[src/rtl/axi4_chan_buffer_if.sv]
// axi4_chan_buffer_if: upstream/downstream handshake bundle for one buffered AXI4 channel
interface axi4_chan_buffer_if #(
    parameter int DATA_WIDTH = 32
);
    logic [DATA_WIDTH-1:0] infoIn;
    logic                  infoInValid;
    logic                  readyForInfo;
    logic [DATA_WIDTH-1:0] infoOut;
    logic                  infoOutValid;
    logic                  readyForOut;
    modport master (output infoIn, infoInValid, readyForOut, input readyForInfo, infoOut, infoOutValid);
    modport slave (input infoIn, infoInValid, readyForOut, output readyForInfo, infoOut, infoOutValid);
endinterface

[src/rtl/axi4_chan_buffer.sv]
// axi4_chan_buffer: single-clock AXI4 channel buffer (passthrough, forward reg, skid slice or FIFO)
module axi4_chan_buffer #(
    parameter int DATA_WIDTH = 32,
    parameter int MODE       = 2,
    parameter int DEPTH      = 4,
    parameter int AF_LEVEL   = 3,
    localparam int LW        = $clog2(DEPTH + 1)
) (
    input  logic                  ACLK,
    input  logic                  ARESETN,
    input  logic                  flush,
    axi4_chan_buffer_if.slave     bus,
    output logic [LW-1:0]         level,
    output logic                  almostFull
);
    generate
        if (MODE == 0) begin : g_pass
            assign bus.infoOut      = bus.infoIn;
            assign bus.infoOutValid = bus.infoInValid;
            assign bus.readyForInfo = bus.readyForOut;
            assign level            = '0;
            assign almostFull       = 1'b0;
        end else if (MODE == 1) begin : g_fwd
            logic                  v;
            logic                  en;
            logic                  push;
            logic [DATA_WIDTH-1:0] d;
            // en keeps ready low until the first edge after reset release
            assign bus.readyForInfo = en & (~v | bus.readyForOut);
            assign push             = bus.infoInValid & bus.readyForInfo;
            always_ff @(posedge ACLK) begin
                if (!ARESETN) begin
                    v  <= 1'b0;
                    d  <= '0;
                    en <= 1'b0;
                end else begin
                    en <= 1'b1;
                    if (flush)
                        v <= 1'b0;
                    else if (push) begin
                        v <= 1'b1;
                        d <= bus.infoIn;
                    end else if (bus.readyForOut)
                        v <= 1'b0;
                end
            end
            assign bus.infoOut      = d;
            assign bus.infoOutValid = v;
            assign level            = LW'(v);
            assign almostFull       = 1'b0;
        end else if (MODE == 2) begin : g_slice
            logic                  m_v;
            logic                  s_v;
            logic                  rdy;
            logic                  push;
            logic                  m_load;
            logic [DATA_WIDTH-1:0] m_d;
            logic [DATA_WIDTH-1:0] s_d;
            assign push   = bus.infoInValid & rdy;
            assign m_load = ~m_v | bus.readyForOut;
            always_ff @(posedge ACLK) begin
                if (!ARESETN) begin
                    m_v <= 1'b0;
                    s_v <= 1'b0;
                    rdy <= 1'b0;
                    m_d <= '0;
                    s_d <= '0;
                end else if (flush) begin
                    m_v <= 1'b0;
                    s_v <= 1'b0;
                    rdy <= 1'b1;
                end else if (m_load) begin
                    m_v <= s_v | push;
                    if (s_v | push)
                        m_d <= s_v ? s_d : bus.infoIn;
                    s_v <= 1'b0;
                    rdy <= 1'b1;
                end else if (push) begin
                    s_v <= 1'b1;
                    s_d <= bus.infoIn;
                    rdy <= 1'b0;
                end
            end
            assign bus.infoOut      = m_d;
            assign bus.infoOutValid = m_v;
            assign bus.readyForInfo = rdy;
            assign level            = LW'(m_v) + LW'(s_v);
            assign almostFull       = 1'b0;
        end else begin : g_fifo
            localparam int PW = $clog2(DEPTH);
            logic [DATA_WIDTH-1:0] mem [DEPTH];
            logic [DATA_WIDTH-1:0] o_d;
            logic [PW-1:0]         wr;
            logic [PW-1:0]         rd;
            logic [LW-1:0]         lvl;
            logic [LW-1:0]         lvl_n;
            logic [LW-1:0]         mcnt;
            logic                  o_v;
            logic                  rdy;
            logic                  af;
            logic                  push;
            logic                  pop;
            logic                  o_load;
            logic                  take;
            logic                  bypass;
            function automatic logic [PW-1:0] nxt(input logic [PW-1:0] p);
                return (p == PW'(DEPTH - 1)) ? '0 : p + PW'(1);
            endfunction
            // mcnt is the count held in storage, excluding the output register
            assign push   = bus.infoInValid & rdy;
            assign pop    = o_v & bus.readyForOut;
            assign o_load = ~o_v | pop;
            assign mcnt   = lvl - LW'(o_v);
            assign take   = o_load & (mcnt != '0);
            assign bypass = o_load & (mcnt == '0) & push;
            assign lvl_n  = lvl + LW'(push) - LW'(pop);
            always_ff @(posedge ACLK) begin
                if (!ARESETN) begin
                    o_v <= 1'b0;
                    o_d <= '0;
                    rdy <= 1'b0;
                    af  <= 1'b0;
                    lvl <= '0;
                    wr  <= '0;
                    rd  <= '0;
                end else if (flush) begin
                    o_v <= 1'b0;
                    rdy <= 1'b1;
                    af  <= 1'b0;
                    lvl <= '0;
                    wr  <= '0;
                    rd  <= '0;
                end else begin
                    lvl <= lvl_n;
                    rdy <= lvl_n < LW'(DEPTH);
                    af  <= lvl_n >= LW'(AF_LEVEL);
                    if (o_load) begin
                        o_v <= take | push;
                        if (take)
                            o_d <= mem[rd];
                        else if (push)
                            o_d <= bus.infoIn;
                    end
                    if (take)
                        rd <= nxt(rd);
                    if (push & ~bypass)
                        wr <= nxt(wr);
                end
            end
            always_ff @(posedge ACLK)
                if (ARESETN & ~flush & push & ~bypass)
                    mem[wr] <= bus.infoIn;
            assign bus.infoOut      = o_d;
            assign bus.infoOutValid = o_v;
            assign bus.readyForInfo = rdy;
            assign level            = lvl;
            assign almostFull       = af;
        end
    endgenerate
endmodule

[src/flat_wrapper.sv]
// flat-port wrapper written by rule: the top's interface ports become plain ports
module axi4_chan_buffer_flat 
#(
    parameter int DATA_WIDTH = 32,
    parameter int MODE       = 2,
    parameter int DEPTH      = 4,
    parameter int AF_LEVEL   = 3,
    localparam int LW        = $clog2(DEPTH + 1)
)
  (ACLK, ARESETN, flush, level, almostFull, bus_infoIn, bus_infoInValid, bus_readyForOut, bus_readyForInfo, bus_infoOut, bus_infoOutValid);
  axi4_chan_buffer_if #(.DATA_WIDTH(DATA_WIDTH)) bus_i ();
  input  logic ACLK;
  input  logic ARESETN;
  input  logic flush;
  output logic [LW-1:0] level;
  output logic almostFull;
  input wire logic [$bits(bus_i.infoIn)-1:0] bus_infoIn;
  input wire logic [$bits(bus_i.infoInValid)-1:0] bus_infoInValid;
  input wire logic [$bits(bus_i.readyForOut)-1:0] bus_readyForOut;
  output wire logic [$bits(bus_i.readyForInfo)-1:0] bus_readyForInfo;
  output wire logic [$bits(bus_i.infoOut)-1:0] bus_infoOut;
  output wire logic [$bits(bus_i.infoOutValid)-1:0] bus_infoOutValid;
  assign bus_i.infoIn = bus_infoIn;
  assign bus_i.infoInValid = bus_infoInValid;
  assign bus_i.readyForOut = bus_readyForOut;
  assign bus_readyForInfo = bus_i.readyForInfo;
  assign bus_infoOut = bus_i.infoOut;
  assign bus_infoOutValid = bus_i.infoOutValid;
  axi4_chan_buffer #(.DATA_WIDTH(DATA_WIDTH), .MODE(MODE), .DEPTH(DEPTH), .AF_LEVEL(AF_LEVEL)) u_core (.ACLK(ACLK), .ARESETN(ARESETN), .flush(flush), .bus(bus_i), .level(level), .almostFull(almostFull));
endmodule
[config.mk]
export PLATFORM = asap7
export DESIGN_NAME = axi4_chan_buffer_flat
export DESIGN_NICKNAME = d
export VERILOG_FILES = /design/src/rtl/axi4_chan_buffer_if.sv /design/src/rtl/axi4_chan_buffer.sv /design/src/flat_wrapper.sv
export SDC_FILE = /design/constraint.sdc
export NUM_CORES = 1
export LEC_CHECK = 0
export BUFFER_PORTS_ARGS = -buffer_cell BUFx4_ASAP7_75t_R
export CORE_MARGIN = 1.2
export CORE_UTILIZATION = 45
export CORNER = BC
export DETAILED_ROUTE_END_ITERATION = 8
export PLACE_DENSITY = 0.65
export SETUP_SLACK_MARGIN = 5.0
export SYNTH_ARGS = -nofsm -noshare
export SYNTH_HDL_FRONTEND = slang
export SYNTH_SLANG_ARGS = --single-unit
[constraint.sdc]
# times in ps, capacitances in fF
create_clock -name ACLK -period 180 [get_ports ACLK]
set_input_delay 36 -clock ACLK [delete_from_list [all_inputs] [get_ports ACLK]]
set_output_delay 36 -clock ACLK [all_outputs]
set_load 5 [all_outputs]
==> results of run 1 <==
## cells by family after synthesis
logic type	Yosys count
AOI/OAI and AO/OA	131
buffers and inverters	73
and+or+nand+nor	72
DFF	67
xor gates and xnor gates	1
other	1
## synth_stat cells (all sizes together) (2+ instances only)
library cell	instances	area (µm²)
NOR2	3	0.321
OA21	2	0.204
AO21	33	2.89
OA211	95	11.1
BUF	34	3.38
DFFHQN	67	19.5
INV	39	1.74
AND2	2	0.175
NAND2	62	5.42
## critical path, cell delays in order (launching register included)
cell and delay (ps):
DFFHQNx2 54, XOR2x2 30, BUFx6f 14
## where the power goes
part | internal, mW | total, mW | switching, mW
Sequential | 0.573 | 0.578 | 0.00455
Combinational | 0.0810 | 0.154 | 0.0729
Clock | 0.101 | 0.281 | 0.180
Total | 0.756 | 1.01 | 0.257
## metal layers
| metal | vias up | track usage | part of all wire |
|---|---|---|---|
| M6 | 0 | 0 | 0 |
| M1 | 1336 | - | - |
| M2 | 1783 | 0.165 | 0.42 |
| M7 | - | 0 | 0 |
| M4 | 44 | 0.0336 | 0.10 |
| M5 | 0 | 0.0279 | 0.043 |
| M3 | 193 | 0.128 | 0.44 |
## path summary, 6_finish.rpt
check,startpoint,to,slack [ps],cells past startpoint
max,u_core.g_slice.s_v,level[0],1,2
min,bus_infoIn[23],u_core.g_slice.s_d[23],15,2
max reg2reg,u_core.bus.infoOutValid,u_core.g_slice.s_d[6],4,5
min reg2reg,u_core.bus.infoOut[5],u_core.bus.infoOut[5],53,2
## per-stage QoR
stage                     instances  hold slack, ps
after CTS                       488            13.8
after global placement          473            52.5
after global routing            490            10.3
final                           490            15.0
after floorplan                 346            41.6
after detailed placement        473            52.6
## registers in the layout, summed over array words and instances (netlist names)
| signal | cells |
|---|---|
| u_core.g_slice.s_v | 1 |
| u_core.bus.infoOutValid | 1 |
| u_core.g_slice.s_d | 32 |
| u_core.bus.infoOut | 32 |
| u_core.bus.readyForInfo | 1 |
## layout make-up
cell class / count / area (µm²)
clock buffer: 14 / 1.02
tap: 72 / 2.10
tie: 2 / 0.0875
inverter: 39 / 1.74
sequential: 67 / 19.6
timing repair buffer: 91 / 9.65
fill: 578 / 41.9
multi-input combinational: 205 / 21.1
## timing repair
item / 4_1_cts / 5_1_grt
cloned: 0 / 2
setup endpoints to repair: 3 / 30
endpoints found under the hold margin: 0 / 0
setup buffers: 1 / 0
pin swaps: 0 / 1
gates resized for setup: 3 / 7
==> out/metrics.yaml, run 1 <==
detailed_routing:
  routed_wl_um: 916
  vias: 3356
  first_iter_violations: 62
  drt-m2-wl_um: 382
  postRouteAntennaNets: 0
  viasPerCell: 6.85
  routedWlPerCell_um: 1.87
  m4_length_um: 92
  drc_errors: 0
  m3_length_um: 401
  dr.pass1.iters: 4
sta:
  finalCritPeriodShare: 0.994
  rsz0062_at_grt: "true"
  hold_viol: 0
  fin_crit_ps: 179
  relSlewSlack: 0.822
  clock.fmax_ghz: 5.59
  tightest_slew_ps: 56.9
  slew_violations: 0
  fin_setup_tns_ps: 0
  setup_ws_ps: 1.16
  finalClockSkew_ps: 3.29
  setup_viol: 0
flow_run:
  cap_violations: 0
logic_synthesis:
  synthFlopType: "DFFHQNx1"
  synth_comb_area_leader: "compound AO/OA/AOI/OAI gates"
  syn-cell-area_um2: 45.7
  synth_compound_area_frac: 0.313
  synth_seq_cells: 67
  synth_xor_area_frac: 0.00351
  synth-simple-area-share: 0.143
  async_flop_share: 0
  syn_inst: 345
  yosysWarnings: 1
  yosysSeqAreaShare: 0.428
  synth_cell_types: 23
  avgSynthCellArea_um2: 0.132
  synth_fa_ha_area_frac: 0
placed_design:
  io_buffer_count: 72
  dp_slack_ps: -6.91
  gp_congestion: 0.514
  placed_area_um2: 53.6
  post-dp-hpwl_um: 605
pwr:
  leakage_nw: 38.9
  irDropWorstVdd_mv: 5.66
  p_per_area_mw_per_mm2: 18300
  finalPower_mw: 1.01
layout:
  final_core_util: 0.569
  insertedDiodeCount: 0
  num-nets-final: 452
  area_growth_pct: 20.9
  fin_area_um2: 55.2
  final_common_cell: "OA211x2"
  final_cell_mix: "OA211x2, BUFx4, DFFHQNx1"
  drive_gt1_frac: 0.507
global_routing:
  grt_usage: 0.0718
  grt_max_degree: 37
  overflow: 0
  grt_pass1_vias: 3192
  grt_pass1_wl_mm: 1.45
clock_network:
  holdBufCountCts: 0
  ctsLongestPathBuffers: 2
  clock-sinks: 67
  ctsHtreeMaxLevel: 3
  cts_tree: "done"
  cts_root_buf: "BUFx2"
  numCtsBuffers: 9
  clock_latency_ps: 44
  clk_pin_slew_worst_paths_ps: 22
worst_setup_path:
  cp.required_ps: 144
  worstPathArrival_ps: 143
  start_kind: "register"
  crit_path_max_fanout: 5
  worst-setup-path-type: "register to primary output"
  cp-end-kind: "primary output"
worst_hold_path:
  hold_class: "primary input to register"
floorplan:
  core_area_um2: 97.1
  die_w_um: 12.5
  fp.dieArea_um2: 156
  io_pins: 75
  initial_utilization: 0.470
  die_h_um: 12.5
  core.rowCount: 36
outcome:
  status: "complete, no violations"
Note: power is estimated with default switching activity, not from simulation.
==> run 2: changes to the inputs <==
--- a/config.mk
+++ b/config.mk
@@ -5,12 +5,13 @@
 export SDC_FILE = /design/constraint.sdc
 export NUM_CORES = 1
 export LEC_CHECK = 0
+export ABC_AREA = 1
 export BUFFER_PORTS_ARGS = -buffer_cell BUFx4_ASAP7_75t_R
 export CORE_MARGIN = 1.2
 export CORE_UTILIZATION = 45
 export CORNER = BC
 export DETAILED_ROUTE_END_ITERATION = 8
-export PLACE_DENSITY = 0.65
+export PLACE_DENSITY = 0.63
 export SETUP_SLACK_MARGIN = 5.0
 export SYNTH_ARGS = -nofsm -noshare
 export SYNTH_HDL_FRONTEND = slang
==> run 2 against run 1 <==
Compared with the run above:
- the run now ends with negative setup slack unresolved
- largest power group unchanged
- combinational power increased by 45%
- fmax decreased by 1.8%
- sequential share of layout area decreased by 7.7 points
- sequential power about the same
- design area increased by 28%
- worst setup slack got worse by 3.2 ps
- critical path depth increased by 2
- total power increased by 21%
==> out/metrics.yaml, run 2 <==
outcome:
  status: "finished, violations left"  # was complete, no violations
  violations: "negative setup slack"
sta:
  finalClockSkew_ps: 2.34  # was 3.29 ps
  setup_ws_ps: -2.03  # was 1.16 ps
  finalCritPeriodShare: 1.01  # was 0.994
  slew_violations: 0  # unchanged
  tightest_slew_ps: 68.7  # was 56.9 ps
  rsz0062_at_grt: "true"  # unchanged
  hold_viol: 0  # unchanged
  hold_ws_ps: 8.69  # was 15.0 ps
  relSlewSlack: 0.785  # was 0.822
  clock.fmax_ghz: 5.49  # was 5.59 GHz
  fin_crit_ps: 182  # was 179 ps
  setup_viol: 2  # was 0
global_routing:
  grt_pass1_vias: 3769  # was 3,192
  grt_pass1_wl_mm: 1.84  # was 1.45 mm
  grt_max_degree: 34  # was 37
  grt_usage: 0.0748  # was 0.0718
  overflow: 0  # unchanged
layout:
  insertedDiodeCount: 0  # unchanged
  drive_gt1_frac: 0.296  # was 0.507
  final_core_util: 0.563  # was 0.569
  area_growth_pct: 20.2  # was 20.9%
  layout.cells.non_filler: 615  # was 490
  final_common_cell: "OAI21x1"  # was OA211x2
  num-nets-final: 565  # was 452
  final_cell_mix: "OAI21x1, BUFx4, INVx1"  # was OA211x2, BUFx4, DFFHQNx1
floorplan:
  core_area_um2: 126  # was 97.1 µm²
  io_pins: 75  # unchanged
  core.rowCount: 41  # was 36
  die_h_um: 13.8  # was 12.5 µm
  initial_utilization: 0.468  # was 0.470
  die_w_um: 13.8  # was 12.5 µm
  fp.dieArea_um2: 191  # was 156 µm²
logic_synthesis:
  synth.most_common_cell: "OAI21x1"  # was OA211x2
  syn_inst: 450  # was 345
  yosysWarnings: 1  # unchanged
  synth.area.top_cells: "DFFHQNx1, OAI21x1, AOI21x1, NAND3x1, NAND2x2"  # was DFFHQNx1, OA211x2, NAND2x1, AO21x1, INVx1
  syn-cell-area_um2: 58.8  # was 45.7 µm²
  avgSynthCellArea_um2: 0.131  # was 0.132 µm²
  synth_cell_types: 20  # was 23
  synthTopCellsByCount: "OAI21x1, INVx1, DFFHQNx1"  # was OA211x2, DFFHQNx1, NAND2x1
  async_flop_share: 0  # unchanged
  synth_seq_cells: 67  # unchanged
  yosysSeqAreaShare: 0.332  # was 0.428
  netlist.area_leader.share: 0.332  # was 0.428
  synthFlopType: "DFFHQNx1"  # unchanged
  synth_area_leader_cell: "DFFHQNx1"  # unchanged
worst_setup_path:
  worst-setup-path-type: "register to primary output"  # unchanged
  cp-end-kind: "primary output"  # unchanged
  start_kind: "register"  # unchanged
  crit_path_max_fanout: 3  # was 5
  cp.required_ps: 144  # about the same
  worstPathArrival_ps: 146  # was 143 ps
detailed_routing:
  dr.pass1.iters: 3  # was 4
  routedWlPerCell_um: 1.79  # was 1.87 µm
  drt-m2-wl_um: 433  # was 382 µm
  vias: 3903  # was 3,356
  viasPerCell: 6.35  # was 6.85
  postRouteAntennaNets: 0  # unchanged
  m4_length_um: 83  # was 92 µm
  routed_wl_mm: 1.10  # was 916 µm
  first_iter_violations: 101  # was 62
  drc_errors: 0  # unchanged
  m3_length_um: 540  # was 401 µm
clock_network:
  ctsLongestPathBuffers: 2  # unchanged
  clock_latency_ps: 46  # was 44 ps
  holdBufCountCts: 0  # unchanged
  numCtsBuffers: 9  # unchanged
  clock-sinks: 67  # unchanged
  cts_root_buf: "BUFx4"  # was BUFx2
  clk_pin_slew_worst_paths_ps: 16  # was 22 ps
  cts_tree: "done"  # unchanged
  ctsHtreeMaxLevel: 3  # unchanged
worst_hold_path:
  hold_class: "primary input to register"  # unchanged
pwr:
  finalPower_mw: 1.23  # was 1.01 mW
  p_per_area_mw_per_mm2: 17400  # was 18,300 mW/mm²
  leakage_nw: 46.5  # was 38.9 nW
  irDropWorstVdd_mv: 4.57  # was 5.66 mV
placed_design:
  post-dp-hpwl_um: 808  # was 605 µm
  dp.cells: 592  # was 473
  io_buffer_count: 72  # unchanged
  gp_congestion: 0.550  # was 0.514
flow_run:
  cap_violations: 0  # unchanged
run 2: changes by cell type after synthesis, sizes merged, moves of 2 or more:
| cell | change |
|---|---|
| AO21 | -32 |
| NAND2 | +3 |
| NAND3 | +32 |
| NOR2 | +2 |
| BUF | +6 |
| AOI21 | +65 |
| OA211 | -95 |
| INV | +33 |
| OAI21 | +96 |
run 2: metrics by stage:
step / setup WS (ps) / setup TNS (ps) / area (µm²)
global placement: 17.1 / 0 / 68.1
detailed placement: 15.0 / 0 / 68.1
finish: -2.03 / -4.04 / 70.7
CTS: -2.70 / -4.97 / 70.7
floorplan: 7.74 / 0 / 58.8
global route: -7.14 / -14.2 / 70.7
run 2: cells by family (layout without fill, tap and decap cells):
family / after synthesis / count (layout) / share of synthesized area
other: 1 / 2 / 0.000744
buffers and inverters: 112 / 194 / 0.116
AO/OA/AOI/OAI: 164 / 164 / 0.325
flip-flops: 67 / 67 / 0.332
AND/OR/NAND/NOR: 105 / 105 / 0.224
XOR/XNOR: 1 / 1 / 0.00273
run 2: worst max-delay path, stage by stage, from the launching register on:
cell and delay [ps]:
DFFHQNx2 45, BUFx6f 16, BUFx3 14, NOR2x1 9
BUFx6f 14
run 2: power by group:
group | total [mW] | internal [mW] | switching (mW)
clock | 0.425 | 0.223 | 0.201
sequential | 0.578 | 0.574 | 0.00352
combinational | 0.224 | 0.0811 | 0.143
total | 1.23 | 0.879 | 0.348
run 2: worst paths after layout:
path,endpoint,startpoint,slack (ps),cells past startpoint
setup / recovery,level[1],u_core.g_slice.s_v,-2,4
hold / removal,u_core.bus.readyForInfo,ARESETN,9,2
setup reg to reg,u_core.bus.infoOut[14],u_core.g_slice.s_v,19,8
hold reg to reg,u_core.bus.infoOut[28],u_core.bus.infoOut[28],43,3
run 2: what timing repair did:
item	CTS	global route
resized for setup	8	0
setup endpoints to repair	3	3
cloned	0	0
setup buffers	7	0
pin swaps	1	0
run 2: final cells by class:
class / count / area [µm²]
tie: 2 / 0.0875
fill: 660 / 54.9
multi-input combinational: 270 / 32.4
clock buffer: 16 / 1.76
timing repair buffer: 106 / 11.2
sequential: 67 / 19.6
tap: 82 / 2.39
inverter: 72 / 3.22
run 2: metal layers:
layer | share of wire | vias to the layer above | global-route usage
M4 | 0.075 | 52 | 0.0242
M1 | - | 1592 | -
M3 | 0.49 | 165 | 0.147
M7 | 0 | - | 0
M2 | 0.39 | 2094 | 0.164
M5 | 0.040 | 0 | 0.0307
M6 | 0 | 0 | 0
==> run 3: changes to the inputs <==
--- a/config.mk
+++ b/config.mk
@@ -6,7 +6,7 @@
 export NUM_CORES = 1
 export LEC_CHECK = 0
 export ABC_AREA = 1
-export BUFFER_PORTS_ARGS = -buffer_cell BUFx4_ASAP7_75t_R
+export BUFFER_PORTS_ARGS = -buffer_cell BUFx2_ASAP7_75t_R
 export CORE_MARGIN = 1.2
 export CORE_UTILIZATION = 45
 export CORNER = BC
==> run 3 against run 2 <==
Compared with the run above:
- the run still ends with negative setup slack unresolved
- via count down 1.5%
- combinational power down 8%
- clock power hardly changed
- utilization is 2.4 points lower
- largest power group unchanged
- sequential share of layout area rose by 1.2 points
- total power is 1.6% lower
- non-clock buffer count is 7 lower
==> out/metrics.yaml, run 3 (same netlist as run 2, synthesis figures left out) <==
global_routing:
  grt_use_m4: 0.0248  # was 0.0242
  grt_pass1_vias: 3686  # was 3,769
  m3_usage: 0.141  # was 0.147
  busiest_layer: "M2"  # unchanged
  overflow: 0  # unchanged
  grt_pass1_wl_mm: 1.79  # was 1.84 mm
  grt_usage: 0.0726  # was 0.0748
  grt_max_degree: 37  # was 34
  use_m2: 0.157  # was 0.164
detailed_routing:
  dr.pass1.iters: 2  # was 3
  vias: 3844  # was 3,903
  drc_errors: 0  # unchanged
  viasPerCell: 6.32  # was 6.35
  first_iter_violations: 58  # was 101
  routed_wl_mm: 1.09  # was 1.10 mm
  postRouteAntennaNets: 0  # unchanged
  routedWlPerCell_um: 1.80  # was 1.79 µm
sta:
  rsz0062_at_grt: "true"  # unchanged
  tightest_slew_ps: 70.6  # was 68.7 ps
  relSlewSlack: 0.780  # was 0.785
  finalCritPeriodShare: 1.01  # about the same
  clock.fmax_ghz: 5.53  # was 5.49 GHz
  setup_ws_ps: -0.961  # was -2.03 ps
  slew_violations: 0  # unchanged
  fin_crit_ps: 181  # was 182 ps
  fin_setup_tns_ps: -0.961  # was -4.04 ps
  setup_viol: 1  # was 2
  finalClockSkew_ps: 2.51  # was 2.34 ps
  hold_viol: 0  # unchanged
layout:
  final_core_util: 0.539  # was 0.563
  num-nets-final: 558  # was 565
  drive_gt1_frac: 0.285  # was 0.296
  final_cell_mix: "OAI21x1, BUFx2, INVx1"  # was OAI21x1, BUFx4, INVx1
  nFillCells: 685  # was 660
  final_common_cell: "OAI21x1"  # unchanged
  insertedDiodeCount: 0  # unchanged
  area_growth_pct: 15.2  # was 20.2%
pwr:
  irDropWorstVdd_mv: 4.96  # was 4.57 mV
  leakage_nw: 42.7  # was 46.5 nW
  p_per_area_mw_per_mm2: 17800  # was 17,400 mW/mm²
  finalPower_mw: 1.21  # was 1.23 mW
outcome:
  status: "finished, violations left"  # unchanged
  violations: "negative setup slack"  # unchanged
worst_setup_path:
  crit_path_max_fanout: 3  # unchanged
  cp-end-kind: "primary output"  # unchanged
  crit_start: "u_core.bus.infoOutValid"  # was u_core.g_slice.s_v
  slowest_stage: "DFFHQNx1"  # was DFFHQNx2
  cp_cell_sequence: "BUFx3, XOR2x2, BUFx6f"  # was BUFx6f, BUFx3, NOR2x1, BUFx6f
  worst-setup-path-type: "register to primary output"  # unchanged
  critPathTopFamily: "flip-flops"  # unchanged
  cp.depth: 3  # was 4
  worstPathArrival_ps: 145  # was 146 ps
  cpPeakStageDelay_ps: 41  # was 45 ps
  cp.required_ps: 144  # about the same
  start_kind: "register"  # unchanged
  r2r-start: "u_core.g_slice.s_v"  # unchanged
  r2r_cells: 6  # was 8
  crit_buf_inv: 2  # was 3
floorplan:
  io_pins: 75  # unchanged
  core.rowCount: 41  # unchanged
  initial_utilization: 0.468  # unchanged
  die_h_um: 13.8  # unchanged
  fp.dieArea_um2: 191  # unchanged
  die_w_um: 13.8  # unchanged
  core_area_um2: 126  # unchanged
clock_network:
  clk_pin_slew_worst_paths_ps: 16  # about the same
  cts_tree: "done"  # unchanged
  ctsHtreeMaxLevel: 3  # unchanged
  clock-sinks: 67  # unchanged
  numCtsBuffers: 9  # unchanged
  holdBufCountCts: 0  # unchanged
  ctsLongestPathBuffers: 2  # unchanged
  cts_root_buf: "BUFx4"  # unchanged
  clock_latency_ps: 46  # about the same
placed_design:
  post-dp-hpwl_um: 807  # was 808 µm
  gp_congestion: 0.552  # was 0.550
  io_buffer_count: 72  # unchanged
worst_hold_path:
  min_path_cells: 2  # unchanged
  hold_class: "primary input to register"  # unchanged
  hold_start: "ARESETN"  # unchanged
flow_run:
  cap_violations: 0  # unchanged
run 3: worst paths after layout:
| check | slack (ps) | endpoint |
|---|---|---|
| worst max-delay path | -1 | level[0] |
| worst min-delay path | 3 | u_core.bus.readyForInfo |
| worst max register to register | 18 | u_core.g_slice.s_v |
| worst min register to register | 44 | u_core.bus.infoOut[21] |
run 3: timing repair:
action	in CTS	in global routing
pin swaps	0	0
setup buffers	4	0
gates resized for setup	5	0
setup endpoints to repair	3	3
run 3: metrics by stage:
step / cell area, µm² / hold slack, ps / instances / setup slack [ps]
global route: 67.7 / 0.0613 / 608 / -6.35
detailed placement: 65.5 / 43.4 / 588 / 19.9
global placement: 65.5 / 43.1 / 588 / 19.7
finish: 67.7 / 3.19 / 608 / -0.961
CTS: 67.7 / 1.83 / 608 / -2.27
floorplan: 58.8 / 38.2 / 451 / 7.74
run 3: report_power, final:
group	switching, mW	leakage, nW	internal [mW]
Clock	0.201	1.35	0.223
Combinational	0.142	30.3	0.0626
Sequential	0.00358	11.1	0.574
run 3: layout make-up:
type / instances / area [µm²] / share of cell area
repair buffers: 99 / 8.30 / 0.123
flip-flops and latches: 67 / 19.6 / 0.289
inverters: 72 / 3.21 / 0.0474
well taps: 82 / 2.39 / 0.0353
clock buffers: 16 / 1.76 / 0.0261
tie cells: 2 / 0.0875 / 0.00129
multi-input cells: 270 / 32.4 / 0.479
run 3: metal layers:
layer | up-vias | wire length [µm]
M5 | 0 | 52
M4 | 58 | 71
M1 | 1578 | -
M2 | 2073 | 454
M6 | 0 | 0
M3 | 135 | 514
M7 | - | 0
